## src/rtl/pairing_cmd_ctrl.sv

```systemverilog
// pairing_cmd_ctrl: buffers host function commands, launches the microcode sequencer
// one at a time, and returns a tagged response with the elapsed cycle count.
module pairing_cmd_ctrl #(
  parameter int FIFO_DEPTH    = 4,
  parameter int CNT_W         = 32,
  parameter int START_TIMEOUT = 8
) (
  input  logic             clk,
  input  logic             rstn,
  input  logic             cmd_valid,
  output logic             cmd_ready,
  input  logic [3:0]       cmd_func,
  input  logic [3:0]       cmd_tag,
  input  logic             seq_busy,
  output logic             seq_run,
  output logic [3:0]       seq_n_func,
  output logic             rsp_valid,
  input  logic             rsp_ready,
  output logic [3:0]       rsp_tag,
  output logic [CNT_W-1:0] rsp_cycles,
  output logic             rsp_err,
  output logic             idle
);
  localparam int AW = $clog2(FIFO_DEPTH);
  localparam int TW = $clog2(START_TIMEOUT + 1);
  typedef enum logic [2:0] {S_IDLE, S_LAUNCH, S_WAIT_BUSY, S_RUN, S_RESP} state_t;
  state_t           r_state, w_next;
  logic [7:0]       r_mem [FIFO_DEPTH];
  logic [AW-1:0]    r_wp, r_rp;
  logic [AW:0]      r_count;
  logic             w_full, w_empty, w_push, w_pop, w_hbad, w_tmo_hit, w_launch;
  logic [3:0]       w_hfunc, w_htag;
  logic [CNT_W-1:0] r_cyc, w_cyc_inc;
  logic [TW-1:0]    r_tmo;
  logic             r_seq_run, r_rsp_err;
  logic [3:0]       r_seq_n_func, r_rsp_tag;
  logic [CNT_W-1:0] r_rsp_cycles;
  assign w_full     = r_count == (AW+1)'(FIFO_DEPTH);
  assign w_empty    = r_count == '0;
  assign w_push     = cmd_valid && !w_full;
  assign {w_hfunc, w_htag} = r_mem[r_rp];
  assign w_hbad     = w_hfunc > 4'd2;
  assign w_pop      = (r_state == S_IDLE && !w_empty && w_hbad) || r_state == S_LAUNCH;
  assign w_launch   = r_state == S_IDLE && w_next == S_LAUNCH;
  assign w_cyc_inc  = &r_cyc ? r_cyc : r_cyc + 1'b1;
  assign w_tmo_hit  = r_tmo == TW'(START_TIMEOUT - 1);
  assign cmd_ready  = !w_full;
  assign seq_run    = r_seq_run;
  assign seq_n_func = r_seq_n_func;
  assign rsp_valid  = r_state == S_RESP;
  assign rsp_tag    = r_rsp_tag;
  assign rsp_cycles = r_rsp_cycles;
  assign rsp_err    = r_rsp_err;
  assign idle       = w_empty && r_state == S_IDLE;
  always_ff @(posedge clk)
    r_state <= !rstn ? S_IDLE : w_next;
  always_comb begin
    w_next = r_state;
    case (r_state)
      S_IDLE:      w_next = w_empty ? S_IDLE : w_hbad ? S_RESP : seq_busy ? S_IDLE : S_LAUNCH;
      S_LAUNCH:    w_next = S_WAIT_BUSY;
      S_WAIT_BUSY: w_next = seq_busy ? S_RUN : w_tmo_hit ? S_RESP : S_WAIT_BUSY;
      S_RUN:       w_next = seq_busy ? S_RUN : S_RESP;
      S_RESP:      w_next = rsp_ready ? S_IDLE : S_RESP;
      default:     w_next = S_IDLE;
    endcase
  end
  always_ff @(posedge clk) begin
    if (!rstn) begin
      r_wp    <= '0;
      r_rp    <= '0;
      r_count <= '0;
    end else begin
      if (w_push) begin
        r_mem[r_wp] <= {cmd_func, cmd_tag};
        r_wp        <= r_wp + 1'b1;
      end
      if (w_pop) r_rp <= r_rp + 1'b1;
      r_count <= r_count + (AW+1)'(w_push) - (AW+1)'(w_pop);
    end
  end
  // Response fields only load outside RESP, so they stay stable while the host stalls.
  always_ff @(posedge clk) begin
    if (!rstn) begin
      r_seq_run    <= 1'b0;
      r_seq_n_func <= '0;
      r_rsp_tag    <= '0;
      r_rsp_cycles <= '0;
      r_rsp_err    <= 1'b0;
      r_cyc        <= '0;
      r_tmo        <= '0;
    end else begin
      r_seq_run <= w_launch;
      if (w_launch) r_seq_n_func <= w_hfunc;
      if (r_state == S_IDLE && !w_empty && w_hbad) begin
        r_rsp_tag    <= w_htag;
        r_rsp_err    <= 1'b1;
        r_rsp_cycles <= '0;
      end
      if (r_state == S_LAUNCH) begin
        r_rsp_tag <= w_htag;
        r_cyc     <= '0;
        r_tmo     <= '0;
      end
      if (r_state == S_WAIT_BUSY || r_state == S_RUN) r_cyc <= w_cyc_inc;
      if (r_state == S_WAIT_BUSY) r_tmo <= r_tmo + 1'b1;
      if (r_state == S_WAIT_BUSY && !seq_busy && w_tmo_hit) begin
        r_rsp_err    <= 1'b1;
        r_rsp_cycles <= w_cyc_inc;
      end
      if (r_state == S_RUN && !seq_busy) begin
        r_rsp_err    <= 1'b0;
        r_rsp_cycles <= w_cyc_inc;
      end
    end
  end
endmodule

```

## config.mk

```make
export PLATFORM = asap7
export DESIGN_NAME = pairing_cmd_ctrl
export DESIGN_NICKNAME = d
export VERILOG_FILES = /design/src/rtl/pairing_cmd_ctrl.sv
export SDC_FILE = /design/constraint.sdc
export NUM_CORES = 1
export LEC_CHECK = 0
export BUFFER_PORTS_ARGS = -buffer_cell BUFx2_ASAP7_75t_R
export CORE_MARGIN = 2
export CORE_UTILIZATION = 30
export CORNER = BC
export DETAILED_ROUTE_END_ITERATION = 6
export PLACE_DENSITY = 0.56
export SYNTH_ARGS = -nofsm -noshare
export SYNTH_HDL_FRONTEND = slang
export SYNTH_SLANG_ARGS = --single-unit
```

## constraint.sdc

```tcl
# times in ps, capacitances in fF
create_clock -name clk -period 420 [get_ports clk]
set_clock_uncertainty 15 [all_clocks]
set_input_delay 42 -clock clk [delete_from_list [all_inputs] [get_ports clk]]
set_output_delay 42 -clock clk [all_outputs]
set_load 2 [all_outputs]
```

== Word-level counts from Yosys, hierarchy flattened ==
Memories as Yosys holds them, arrays and structs flattened. A register that Yosys moved wholly into a read port is not among the register bits.
Cells that the tools add are included.

* Register bits after elaboration: 88
* Memory bits (writable): 32
* Input port bits: 13
* Output and inout port bits: 45
* Memories kept: 1

{| class="wikitable"
|+ Memory list
! name !! depth !! width !! read ports !! clocked after memory_dff !! write ports !! line !! RTL
|-
| r_mem || 4 || 8 || 1 || 1 || 1 || 28 || <nowiki>logic [7:0] r_mem [FIFO_DEPTH];</nowiki>
|}

* Add/sub/neg operators: 6
* $lt $le $gt $ge: 1
* Equality and inequality tests: 7
* Muxes and demuxes: 25
* Bitwise logic cells: 1
* Reductions and logical operators: 22

{| class="wikitable"
|+ Operator list
! kind !! count
|-
| 32-bit 2-to-1 mux || 6
|-
| 32-bit by 1-bit adder with 32-bit output (second input constant) || 1
|-
| 32-bit AND reduction || 1
|-
| 3-bit 2-to-1 mux || 6
|-
| 4-bit 2-to-1 mux || 4
|-
| 3-bit case mux with 5 select lines || 1
|-
| 1-bit logical AND || 8
|-
| 2-bit nonzero test || 4
|-
| 3-bit by 1-bit equality test with 1-bit output (second input constant) || 2
|-
| 3-bit by 2-bit equality test with 1-bit output (second input constant) || 2
|-
| 3-bit equality test (second input constant) || 2
|-
| 3-bit zero test || 2
|-
| 1-bit 2-to-1 mux || 6
|-
| 2-bit by 1-bit adder with 2-bit output (second input constant) || 2
|-
| 4-bit by 1-bit adder with 4-bit output (second input constant) || 1
|-
| 4-bit by 3-bit equality test with 1-bit output (second input constant) || 1
|-
| 4-bit by 2-bit > comparator with 1-bit output (second input constant) || 1
|-
| 2-bit 2-to-1 mux || 2
|-
| 3-bit by 1-bit adder with 3-bit output || 1
|-
| 1-bit zero test || 3
|-
| 3-bit nonzero test || 1
|-
| 3-bit by 1-bit subtractor with 3-bit output || 1
|-
| 1-bit logical OR || 2
|-
| 2-bit OR reduction || 1
|-
| 1-bit inverter || 1
|}

== Depth between registers and ports, before layout ==
Gate-level depths: netlist (run 1).

* Depth after elaboration: 7
* Mapped depth: 12
* Depth with buffers taken out: 10

== Worst setup path before layout (run 1) ==
Ideal clock, no wire load.

* Path type: register to register
* Start: register with a tool-made name
* End: register r_count[2]
* Library setup time: 15.0 ps
* Arrival time: 293.6 ps
* Required time: 390.0 ps
* Setup slack: 96.4 ps
* Cell stages (with the launch flop): 13
* Buffers on the path: 3
* Period minus slack after synthesis: 323.6 ps
* Cells stage by stage: DFFHQNx1 BUFx2 INVx1 AO211x2 AO22x1 AO22x1 BUFx2 BUFx2 NOR2x1 FAx1 XNOR2x2 XNOR2x2 AND2x2

{| class="wikitable"
|+ RTL lines
! item !! line !! RTL
|-
| end signal, assigned || 79 || <nowiki>r_count <= r_count + (AW+1)'(w_push) - (AW+1)'(w_pop);</nowiki>
|-
| end, declared || 30 || <nowiki>logic [AW:0] r_count;</nowiki>
|}

==> flow_metrics.py, run 1 <==
metrics = {
    "synthesis": {
        "synthXorXnorAreaFrac_pct": 3.725,
        "ys_seq_area_share_pct": 41.13,
        "yosysWarnings": 1,
        "synth_fa_ha_area_share_pct": 0.2360,
        "synth_seq_cells": 122,
        "synth_comb_area_leader": "compound AO/OA/AOI/OAI gates",
        "synth_ff_type": "DFFHQNx1",
        "ys_async_sr_fraction_pct": 0,
        "ys_types": 34,
        "synth-simple-area-share_pct": 21.42,
        "syn_nets": 691,
        "synth_compound_area_share_pct": 25.21,
        "synth_area_per_cell_sq_um": 0.1278,
        "syn_inst": 677,
        "synthesis.area_sq_um": 86.50,
    },
    "timing": {
        "max-slew-margin-rel_pct": 56.03,
        "fin_crit_sh_pct": 76.07,
        "setup_viol": 0,
        "hold_viol_final": 0,
        "timing.final.max_slew_violations": 0,
        "fmaxAchievable_mhz": 3130,
        "whs_ps": 3.143,
        "fin_crit_ps": 319.5,
        "final.setup.tns_ps": 0,
        "tightest_slew_ps": 140.7,
        "rsz0062_at_grt": "no",
    },
    "clock_network": {
        "cts_root_buffer": "BUFx4",
        "h-tree-depth": 4,
        "cts.clk_slew.worst_paths_ps": 14,
        "cts_tree": "built",
        "cts_buffers": 17,
        "cts.sinks": 122,
        "cts_buffer_depth": 2,
        "clock_latency_ps": 64,
    },
    "worst_setup_path": {
        "crit_type": "register to register",
        "crit_top_cell": "XNOR2x2",
        "cp_slowest_cell": "DFFHQNx1",
        "critPathCaptureType": "register",
        "cp.arrival_ps": 358,
        "required_ps": 459,
        "cp_max_fo": 9,
        "worst_setup_path_start_kind": "register",
        "reg2reg_slack_ps": 101,
        "worst_path_largest_cell_delay_ps": 56,
        "path_cells": "INVx1, AO211x2, AND3x1, AO22x1, XNOR2x2, NAND2x1, FAx1, XNOR2x2, XNOR2x2, AND2x2",
    },
    "grt": {
        "grt_pass1_wl_um": 2835,
        "grt_usage_pct": 5.044,
        "grt_pass1_vias": 5353,
        "grt_overflow_total": 0,
        "grt_max_degree": 53,
    },
    "cells_and_area": {
        "insertedDiodeCount": 0,
        "syn_to_final_growth_pct": 13.74,
        "layout.nets": 748,
        "fill_cells": 1341,
        "utilization_pct": 34.77,
        "final_common_cell": "DFFHQNx1",
        "fin_cells": 870,
        "drive_gt1_share_pct": 29.89,
        "layout_common_cells": "DFFHQNx1 (122), INVx1 (88), BUFx2 (79), AO21x1 (77), NOR2x1 (50)",
    },
    "drt": {
        "route.m4.wl_um": 124,
        "wire_per_inst_um": 2.091,
        "drc": 0,
        "ant_nets": 0,
        "m3_wirelength_um": 840,
        "firstDrtPassIters": 2,
        "wl_m2_um": 814,
        "vias": 5960,
        "route.final.wire_length_um": 1819,
        "drt_iter0_drc": 111,
        "via_per_inst": 6.851,
    },
    "power": {
        "combPwrFrac_pct": 30.4,
        "irDropWorstVdd_uv": 4254,
        "powerDensity_mw_per_mm2": 17050,
        "leakagePower_nw": 61.44,
        "seqPwrFrac_pct": 39.6,
        "p_switching_w": 0.0005520,
        "swShare_pct": 32.90,
        "clkPwrFrac_pct": 30.0,
        "p_int_w": 0.001126,
        "fin_total_pwr_w": 0.001678,
    },
    "die": {
        "die-area_sq_um": 440.2,
        "ios": 58,
        "die_w_um": 20.98,
        "coreArea_sq_um": 282.9,
        "floorplan.initialDensity_pct": 30.57,
        "fp-row-count": 62,
        "chipHeight_um": 20.98,
    },
    "flow_run": {
        "maxCapViolCount": 0,
    },
    "placement": {
        "post-place-cells": 817,
        "hpwl_um": 1267,
        "place_congestion": 0.5472,
        "io_buffers": 57,
    },
    "min_path": {
        "hp-start": "cmd_func[3]",
        "hold_class": "input port to register",
    },
    "outcome": {
        "outcome": "completed",
    },
}
==> cells by family (layout without fill, tap and decap cells) <==
| kind of cell | after synthesis | after routing |
|---|---|---|
| buffers and inverters | 132 | 201 |
| AND/OR/NAND/NOR | 204 | 204 |
| adder cells (fa/ha/maj) | 1 | 1 |
| AO/OA/AOI/OAI | 198 | 198 |
| XOR/XNOR | 20 | 20 |
| flip-flops | 122 | 122 |
==> flip-flops by register name (all words and copies together), names as in the netlist, named ones only <==
signal / flops
r_mem: 32
seq_n_func: 4
r_wp: 2
rsp_err: 1
rsp_cycles: 32
r_cyc: 32
r_count: 3
r_state: 3
r_rp: 2
rsp_tag: 4
r_tmo: 4
seq_run: 1
==> power groups by stage <==
stage | sequential (W) | clock, W | combinational (W)
2_1_floorplan | 0.000661 | 0 | 0.000475
3_5_place_dp | 0.000679 | 0 | 0.000508
3_3_place_gp | 0.000680 | 0 | 0.000507
6_report | 0.000664 | 0.000503 | 0.000511
5_1_grt | 0.000670 | 0.000526 | 0.000538
4_1_cts | 0.000665 | 0.000508 | 0.000515
==> final timing paths <==
check,to,cells past startpoint
worst max-delay path,r_count[2],10
worst min register to register,rsp_cycles[15],1
worst max register to register,r_count[2],10
worst min-delay path,r_mem[3][7],4
==> what timing repair did <==
action	4_1_cts	5_1_grt
setup buffers	0	0
resized for setup	0	0
endpoints found under the hold margin	39	0
hold buffers	22	0
==> final cells by class <==
| type | instances | area, sq um | area share [%] |
|---|---|---|---|
| clock buffer | 18 | 3.805 | 3.868 |
| sequential | 122 | 35.58 | 36.16 |
| timing repair buffer | 82 | 6.022 | 6.120 |
| multi-input combinational | 423 | 43.77 | 44.49 |
| inverter | 88 | 3.849 | 3.912 |
| clock inverter | 13 | 1.750 | 1.778 |
| tap | 124 | 3.616 | 3.675 |
==> critical path, delay by kind of cell, from the launching register on <==
| family | cells | cell delay, ps |
|---|---|---|
| AO/OA/AOI/OAI | 2 | 67 |
| buffers and inverters | 1 | 36 |
| flip-flops | 1 | 56 |
| adder cells (fa/ha/maj) | 1 | 16 |
| AND/OR/NAND/NOR | 3 | 41 |
| XOR/XNOR | 3 | 76 |
==> per-layer routing <==
layer / track usage (%) / part of all wire, % / up-vias
M1: - / - / 2443
M2: 12.30 / 45 / 3197
M3: 9.517 / 46 / 270
M4: 1.593 / 6.8 / 50
M5: 1.169 / 2.1 / 0
M6: 0 / 0 / 0
M7: 0 / 0 / -
==> per-stage QoR <==
| stage | setup WS, ps | cell area (sq um) |
|---|---|---|
| floorplan | 96.41 | 86.50 |
| global placement | 103.9 | 91.23 |
| detailed placement | 97.90 | 91.23 |
| CTS | 101.2 | 98.39 |
| global route | 90.44 | 98.39 |
| finish | 100.5 | 98.39 |
==> synthesized netlist by cell type, types with 17 or more instances <==
cell        n  area (sq um)
AND2x2     25         2.187
INVx1      88         3.849
OR4x1      18         1.837
OR3x1      24         2.100
AND3x1     29         2.537
BUFx2      41         2.989
OAI21x1    17         1.983
AO21x1     77         6.736
OA21x2     32         3.266
DFFHQNx1  122         35.58
NOR2x1     50         4.374
NAND2x1    30         2.624
AO32x1     28         3.266
No activity file was read; power rests on OpenSTA's default activity.
==> run 2, diff against run 1 <==
- ABC_AREA: unset -> 1
- PLACE_DENSITY: 0.56 -> 0.57
- clock period: 420 -> 270 ps (I/O delays scaled with it)
==> run 2 against run 1 <==
Effect of this change: sequential share of layout area shrank 4.3 points; worst hold slack is essentially flat; utilization grew 2.0 points; via count grew 5.3%; sequential power grew 54%; synthesized cell count grew 9.9%; combinational power grew 63%; critical endpoint unchanged; largest cell class unchanged; highest routed layer unchanged.
==> flow_metrics.py, run 2 <==
metrics = {
    "outcome": {
        "outcome": "completed",
    },
    "cells_and_area": {
        "fin_cells": 1017,
        "drive_gt1_share_pct": 30.37,
        "utilization_pct": 36.81,
        "insertedDiodeCount": 0,
        "fill_cells": 1479,
        "syn_to_final_growth_pct": 19.87,
        "layout.nets": 890,
        "final_common_cell": "DFFHQNx1",
        "layout_common_cells": "DFFHQNx1 (120), BUFx2 (106), INVx1 (105), NOR2x1 (98), NAND2x1 (73)",
    },
    "clock_network": {
        "cts_tree": "built",
        "clock_latency_ps": 64,
        "cts_buffer_depth": 2,
        "h-tree-depth": 4,
        "cts.clk_slew.worst_paths_ps": 12,
        "cts_buffers": 17,
        "cts.sinks": 122,
        "cts_root_buffer": "BUFx4",
    },
    "worst_setup_path": {
        "required_ps": 308,
        "worstSetupEndpoint": "r_count[2]",
        "cp.arrival_ps": 299,
        "worst_setup_path_start_kind": "register",
        "crit_type": "register to register",
        "critPathCaptureType": "register",
        "reg2reg_slack_ps": 10,
        "reg2regPathDepth": 12,
        "worstReg2RegEnd": "r_count[2]",
        "cp_max_fo": 7,
    },
    "synthesis": {
        "synth_area_leaders": "DFFHQNx1 (38%), NOR2x1 (9.2%), NAND2x1 (6.9%)",
        "ys_seq_area_share_pct": 38.20,
        "yosysTopAreaCell": "DFFHQNx1",
        "netlist.area_leader.share_pct": 38.20,
        "yosysMostFrequentCell": "DFFHQNx1",
        "syn_nets": 758,
        "synth_ff_type": "DFFHQNx1",
        "ys_async_sr_fraction_pct": 0,
        "syn_inst": 744,
        "ys_types": 35,
        "synthesis.area_sq_um": 93.14,
        "synth_seq_cells": 122,
        "synth_area_per_cell_sq_um": 0.1252,
        "synth_common_cells": "DFFHQNx1 (122), INVx1 (105), NOR2x1 (98), NAND2x1 (73), AO21x1 (52)",
        "yosysWarnings": 1,
    },
    "power": {
        "powerDensity_mw_per_mm2": 24460,
        "leakagePower_nw": 70.06,
        "irDropWorstVdd_uv": 8422,
    },
    "drt": {
        "drc": 0,
        "ant_nets": 0,
        "via_per_inst": 6.168,
        "wire_per_inst_um": 1.812,
        "firstDrtPassIters": 3,
        "vias": 6273,
        "drt_iter0_drc": 64,
        "route.final.wire_length_um": 1843,
    },
    "die": {
        "fp-row-count": 64,
        "floorplan.initialDensity_pct": 30.71,
        "ios": 58,
        "chipHeight_um": 21.62,
        "coreArea_sq_um": 303.3,
        "die-area_sq_um": 467.4,
        "die_w_um": 21.62,
    },
    "timing": {
        "fmaxAchievable_mhz": 3841,
        "max-slew-margin-rel_pct": 71.43,
        "fin_crit_sh_pct": 96.42,
        "fin_ws_ps": 9.676,
        "rsz0062_at_grt": "no",
        "setup_viol": 0,
        "timing.final.max_slew_violations": 0,
        "fin_crit_ps": 260.3,
        "tightest_slew_ps": 91.43,
        "hold_viol_final": 0,
        "whs_ps": 3.138,
    },
    "grt": {
        "grt_max_degree": 37,
        "grt_pass1_vias": 5952,
        "grt_usage_pct": 4.984,
        "grt_pass1_wl_um": 2974,
        "grt_overflow_total": 0,
    },
    "placement": {
        "io_buffers": 57,
        "place_congestion": 0.5430,
        "dpl_worst_slack_ps": -2.137,
        "post-place-cells": 933,
        "hpwl_um": 1357,
    },
    "min_path": {
        "hold_class": "input port to register",
    },
    "flow_run": {
        "maxCapViolCount": 0,
    },
}
==> run 2: through the flow <==
| step | total power [W] | cell area (sq um) | TNS, ps |
|---|---|---|---|
| finish | 0.002731 | 111.6 | 0 |
| global route | 0.002823 | 111.6 | 0 |
| CTS | 0.002748 | 111.2 | 0 |
| detailed placement | 0.001845 | 101.1 | -2.137 |
| global placement | 0.001846 | 101.1 | 0 |
| floorplan | 0.001733 | 93.15 | -20.68 |
==> run 2: cells by family (layout without fill, tap and decap cells) <==
group	count (synthesis)	after routing	synth area share, %
compound gates	189	189	22.24
buf+inv	141	286	8.688
flops	122	122	38.20
fa+ha+maj	1	1	0.2192
simple gates	284	284	29.45
xor+xnor	7	7	1.205
==> run 2: how the worst min path moves through the flow <==
stage | to | from | cells past startpoint
after floorplan | r_mem[0][0] | cmd_tag[0] | 1
after global routing | r_mem[1][3] | cmd_tag[3] | 5
after detailed placement | r_cyc[22] | r_cyc[22] | 1
after global placement | r_cyc[22] | r_cyc[22] | 1
after CTS | r_mem[3][3] | cmd_tag[3] | 5
final | seq_run | seq_busy | 5
==> run 2: final cells by class <==
cell class | count | area, sq um | share of cell area (%)
clock buffer | 21 | 4.709 | 4.218
clock inverter | 11 | 1.939 | 1.737
inverter | 110 | 4.957 | 4.440
multi-input combinational | 481 | 49.47 | 44.31
sequential | 122 | 35.60 | 31.89
tap | 128 | 3.732 | 3.343
timing repair buffer | 144 | 11.23 | 10.06
==> run 2: power breakdown <==
part / internal [W] / switching, W / total (W)
Clock: 0.000529 / 0.000345 / 0.000874
Sequential: 0.000912 / 0.000110 / 0.00102
Combinational: 0.000386 / 0.000448 / 0.000835
==> run 2: timing repair <==
item                                    4_1_cts  5_1_grt
endpoints found under the setup margin        0        9
setup buffers                                 0        3
endpoints found under the hold margin        53        5
resized for setup                             0        1
hold buffers                                 47        2
==> run 2: worst max-delay path: stages (launching register included) <==
cell	delay, ps
DFFHQNx2	54
INVx4	16
NOR2x1	12
OAI22x1	16
NOR2x1	15
OAI21x1	18
AOI21x1	11
INVx1	13
AO21x1	17
FAx1	18
NAND2x1	13
AND2x2	15
OA21x2	15
==> run 2: layer usage <==
layer  vias to the layer above  wire [um]  global-route usage [%]
M5                           0         41                   1.292
M6                           0          0                       0
M4                          56        102                   1.703
M2                        3387        818                   11.60
M1                        2649          -                       -
M7                           -          0                       0
M3                         181        880                   9.635
==> run 3, diff against run 2 <==
- CORE_UTILIZATION: 30 -> 55
- MAX_ROUTING_LAYER: unset -> M5
- PLACE_DENSITY: 0.57 -> 0.87
- REMOVE_ABC_BUFFERS: unset -> 1
==> run 3 against run 2 <==
Effect of this change: sequential power hardly changed; global-route usage up 4.8 points; highest routed layer unchanged; worst hold slack lost 0.38 ps; utilization rose by 29 points; sequential share of layout area is 1.0 points higher; combinational power rose by 1%.
==> flow_metrics.py, run 3 (synthesis results as in run 2) <==
metrics = {
    "clock_network": {
        "cts.sinks": 122,
        "cts_buffer_depth": 2,
        "cts.clk_slew.worst_paths_ps": 10,
        "cts_buffers": 17,
        "h-tree-depth": 4,
        "cts_root_buffer": "BUFx4",
        "cts_tree": "built",
        "clock_latency_ps": 62,
    },
    "drt": {
        "drt_iter0_drc": 124,
        "wire_per_inst_um": 1.773,
        "route.m4.wl_um": 166,
        "m3_wirelength_um": 896,
        "drc": 0,
        "wl_m2_um": 617,
        "vias": 6381,
        "ant_nets": 0,
        "route.final.wire_length_um": 1722,
        "via_per_inst": 6.572,
        "firstDrtPassIters": 4,
    },
    "placement": {
        "hpwl_um": 1258,
        "place_congestion": 0.5993,
        "io_buffers": 57,
        "dpl_worst_slack_ps": -3.599,
        "post-place-cells": 898,
    },
    "timing": {
        "fmaxAchievable_mhz": 3788,
        "max-slew-margin-rel_pct": 67.04,
        "tightest_slew_ps": 105.5,
        "hold_viol_final": 0,
        "fin_ws_ps": 6.012,
        "fin_crit_sh_pct": 97.77,
        "fin_crit_ps": 264.0,
        "setup_viol": 0,
        "timing.final.max_slew_violations": 0,
    },
    "grt": {
        "grt_pass1_vias": 6132,
        "grt_max_degree": 27,
        "grt_usage_pct": 9.781,
        "grt_overflow_total": 0,
        "grt_pass1_wl_um": 2821,
    },
    "power": {
        "combPwrFrac_pct": 32.4,
        "clkPwrFrac_pct": 28.1,
        "leakagePower_nw": 68.25,
        "powerDensity_mw_per_mm2": 24050,
        "swShare_pct": 32.02,
        "p_switching_w": 0.0008325,
        "p_int_w": 0.001767,
        "seqPwrFrac_pct": 39.5,
        "irDropWorstVdd_uv": 6990,
    },
    "cells_and_area": {
        "insertedDiodeCount": 0,
        "final_common_cell": "DFFHQNx1",
        "syn_to_final_growth_pct": 16.05,
        "drive_gt1_share_pct": 29.42,
        "layout_common_cells": "DFFHQNx1 (121), INVx1 (104), BUFx2 (104), NOR2x1 (98), NAND2x1 (73)",
        "fin_cells": 971,
        "layout.nets": 882,
        "utilization_pct": 65.72,
    },
    "die": {
        "coreArea_sq_um": 164.5,
        "die_w_um": 17.01,
        "floorplan.initialDensity_pct": 56.63,
        "chipHeight_um": 17.01,
        "ios": 58,
        "fp-row-count": 47,
        "die-area_sq_um": 289.4,
    },
    "worst_setup_path": {
        "critPathCaptureType": "register",
        "cp_slowest_cell": "DFFHQNx1",
        "cp.arrival_ps": 295,
        "cp_max_fo": 15,
        "path_cells": "INVx1, AND3x2, AND4x1, NOR2x1, INVx2, BUFx3, OAI21x1, AOI21x1",
        "worst_setup_path_start_kind": "register",
        "worst_path_largest_cell_delay_ps": 50,
        "required_ps": 301,
        "crit_type": "register to register",
    },
    "flow_run": {
        "maxCapViolCount": 0,
    },
    "min_path": {
        "hold_class": "input port to register",
    },
    "outcome": {
        "outcome": "completed",
    },
}
-- run 3: cell count changes in the layout (fill, tap and decap cells not counted), moves of 2 or more --
cell | before | now
BUFx2 | 106 | 104
BUFx24 | 2 | 0
BUFx4f | 0 | 2
CKINVDCx5p33 | 4 | 0
INVx3 | 3 | 1
INVx5 | 3 | 1
INVx6 | 2 | 0
-- run 3: stage by stage --
step | hold slack [ps] | setup TNS (ps) | instance area [sq um] | total power [W]
2_1_floorplan | 11.86 | -748.6 | 90.00 | 0.001660
3_3_place_gp | 20.30 | 0 | 99.93 | 0.001821
3_5_place_dp | 20.17 | -3.599 | 99.93 | 0.001834
4_1_cts | 1.396 | 0 | 107.7 | 0.002587
5_1_grt | 1.889 | -1.206 | 108.1 | 0.002671
6_report | 2.758 | 0 | 108.1 | 0.002600
-- run 3: cell type report --
cell class	instances	area [sq um]
multi-input combinational	481	49.47
sequential	122	35.59
timing repair buffer	136	10.57
fill	819	56.38
clock inverter	1	0.07290
inverter	110	4.972
clock buffer	27	4.666
tap	94	2.741
-- run 3: critical path: cells and delay by family, from the launching register on --
family | cells | cell delay, ps
compound gates | 2 | 21
flops | 1 | 50
simple gates | 3 | 83
buf+inv | 3 | 72
-- run 3: what timing repair did --
item / in CTS / in global routing
hold endpoints to repair: 47 / 0
hold buffers: 42 / 0
pin swaps: 0 / 3
setup endpoints to repair: 1 / 1
resized for setup: 1 / 1
setup buffers: 0 / 3
-- run 3: path summary, 6_finish.rpt --
check                                start              to  slack, ps  cells after the start
worst max-delay path            r_state[1]  rsp_cycles[18]          6                      8
worst min-delay path                  rstn   rsp_cycles[8]          3                      3
worst max register to register  r_state[1]  rsp_cycles[18]          6                      8
worst min register to register   r_cyc[22]       r_cyc[22]         21                      1
-- run 3: per-layer routing --
| layer | part of all wire (%) | up-vias | track usage [%] |
|---|---|---|---|
| M1 | - | 2629 | - |
| M2 | 36 | 3384 | 15.01 |
| M5 | 2.4 | 0 | 1.826 |
| M7 | 0 | - | - |
| M6 | 0 | 0 | - |
| M4 | 9.6 | 56 | 2.922 |
| M3 | 52 | 312 | 16.45 |
-- run 3: power groups by stage --
| stage | clock [W] | sequential, W | combinational, W |
|---|---|---|---|
| 2_1_floorplan | 0 | 0.00104 | 0.000615 |
| 3_3_place_gp | 0 | 0.00105 | 0.000776 |
| 3_5_place_dp | 0 | 0.00104 | 0.000789 |
| 4_1_cts | 0.000733 | 0.00103 | 0.000826 |
| 5_1_grt | 0.000756 | 0.00103 | 0.000881 |
| 6_report | 0.000730 | 0.00103 | 0.000843 |
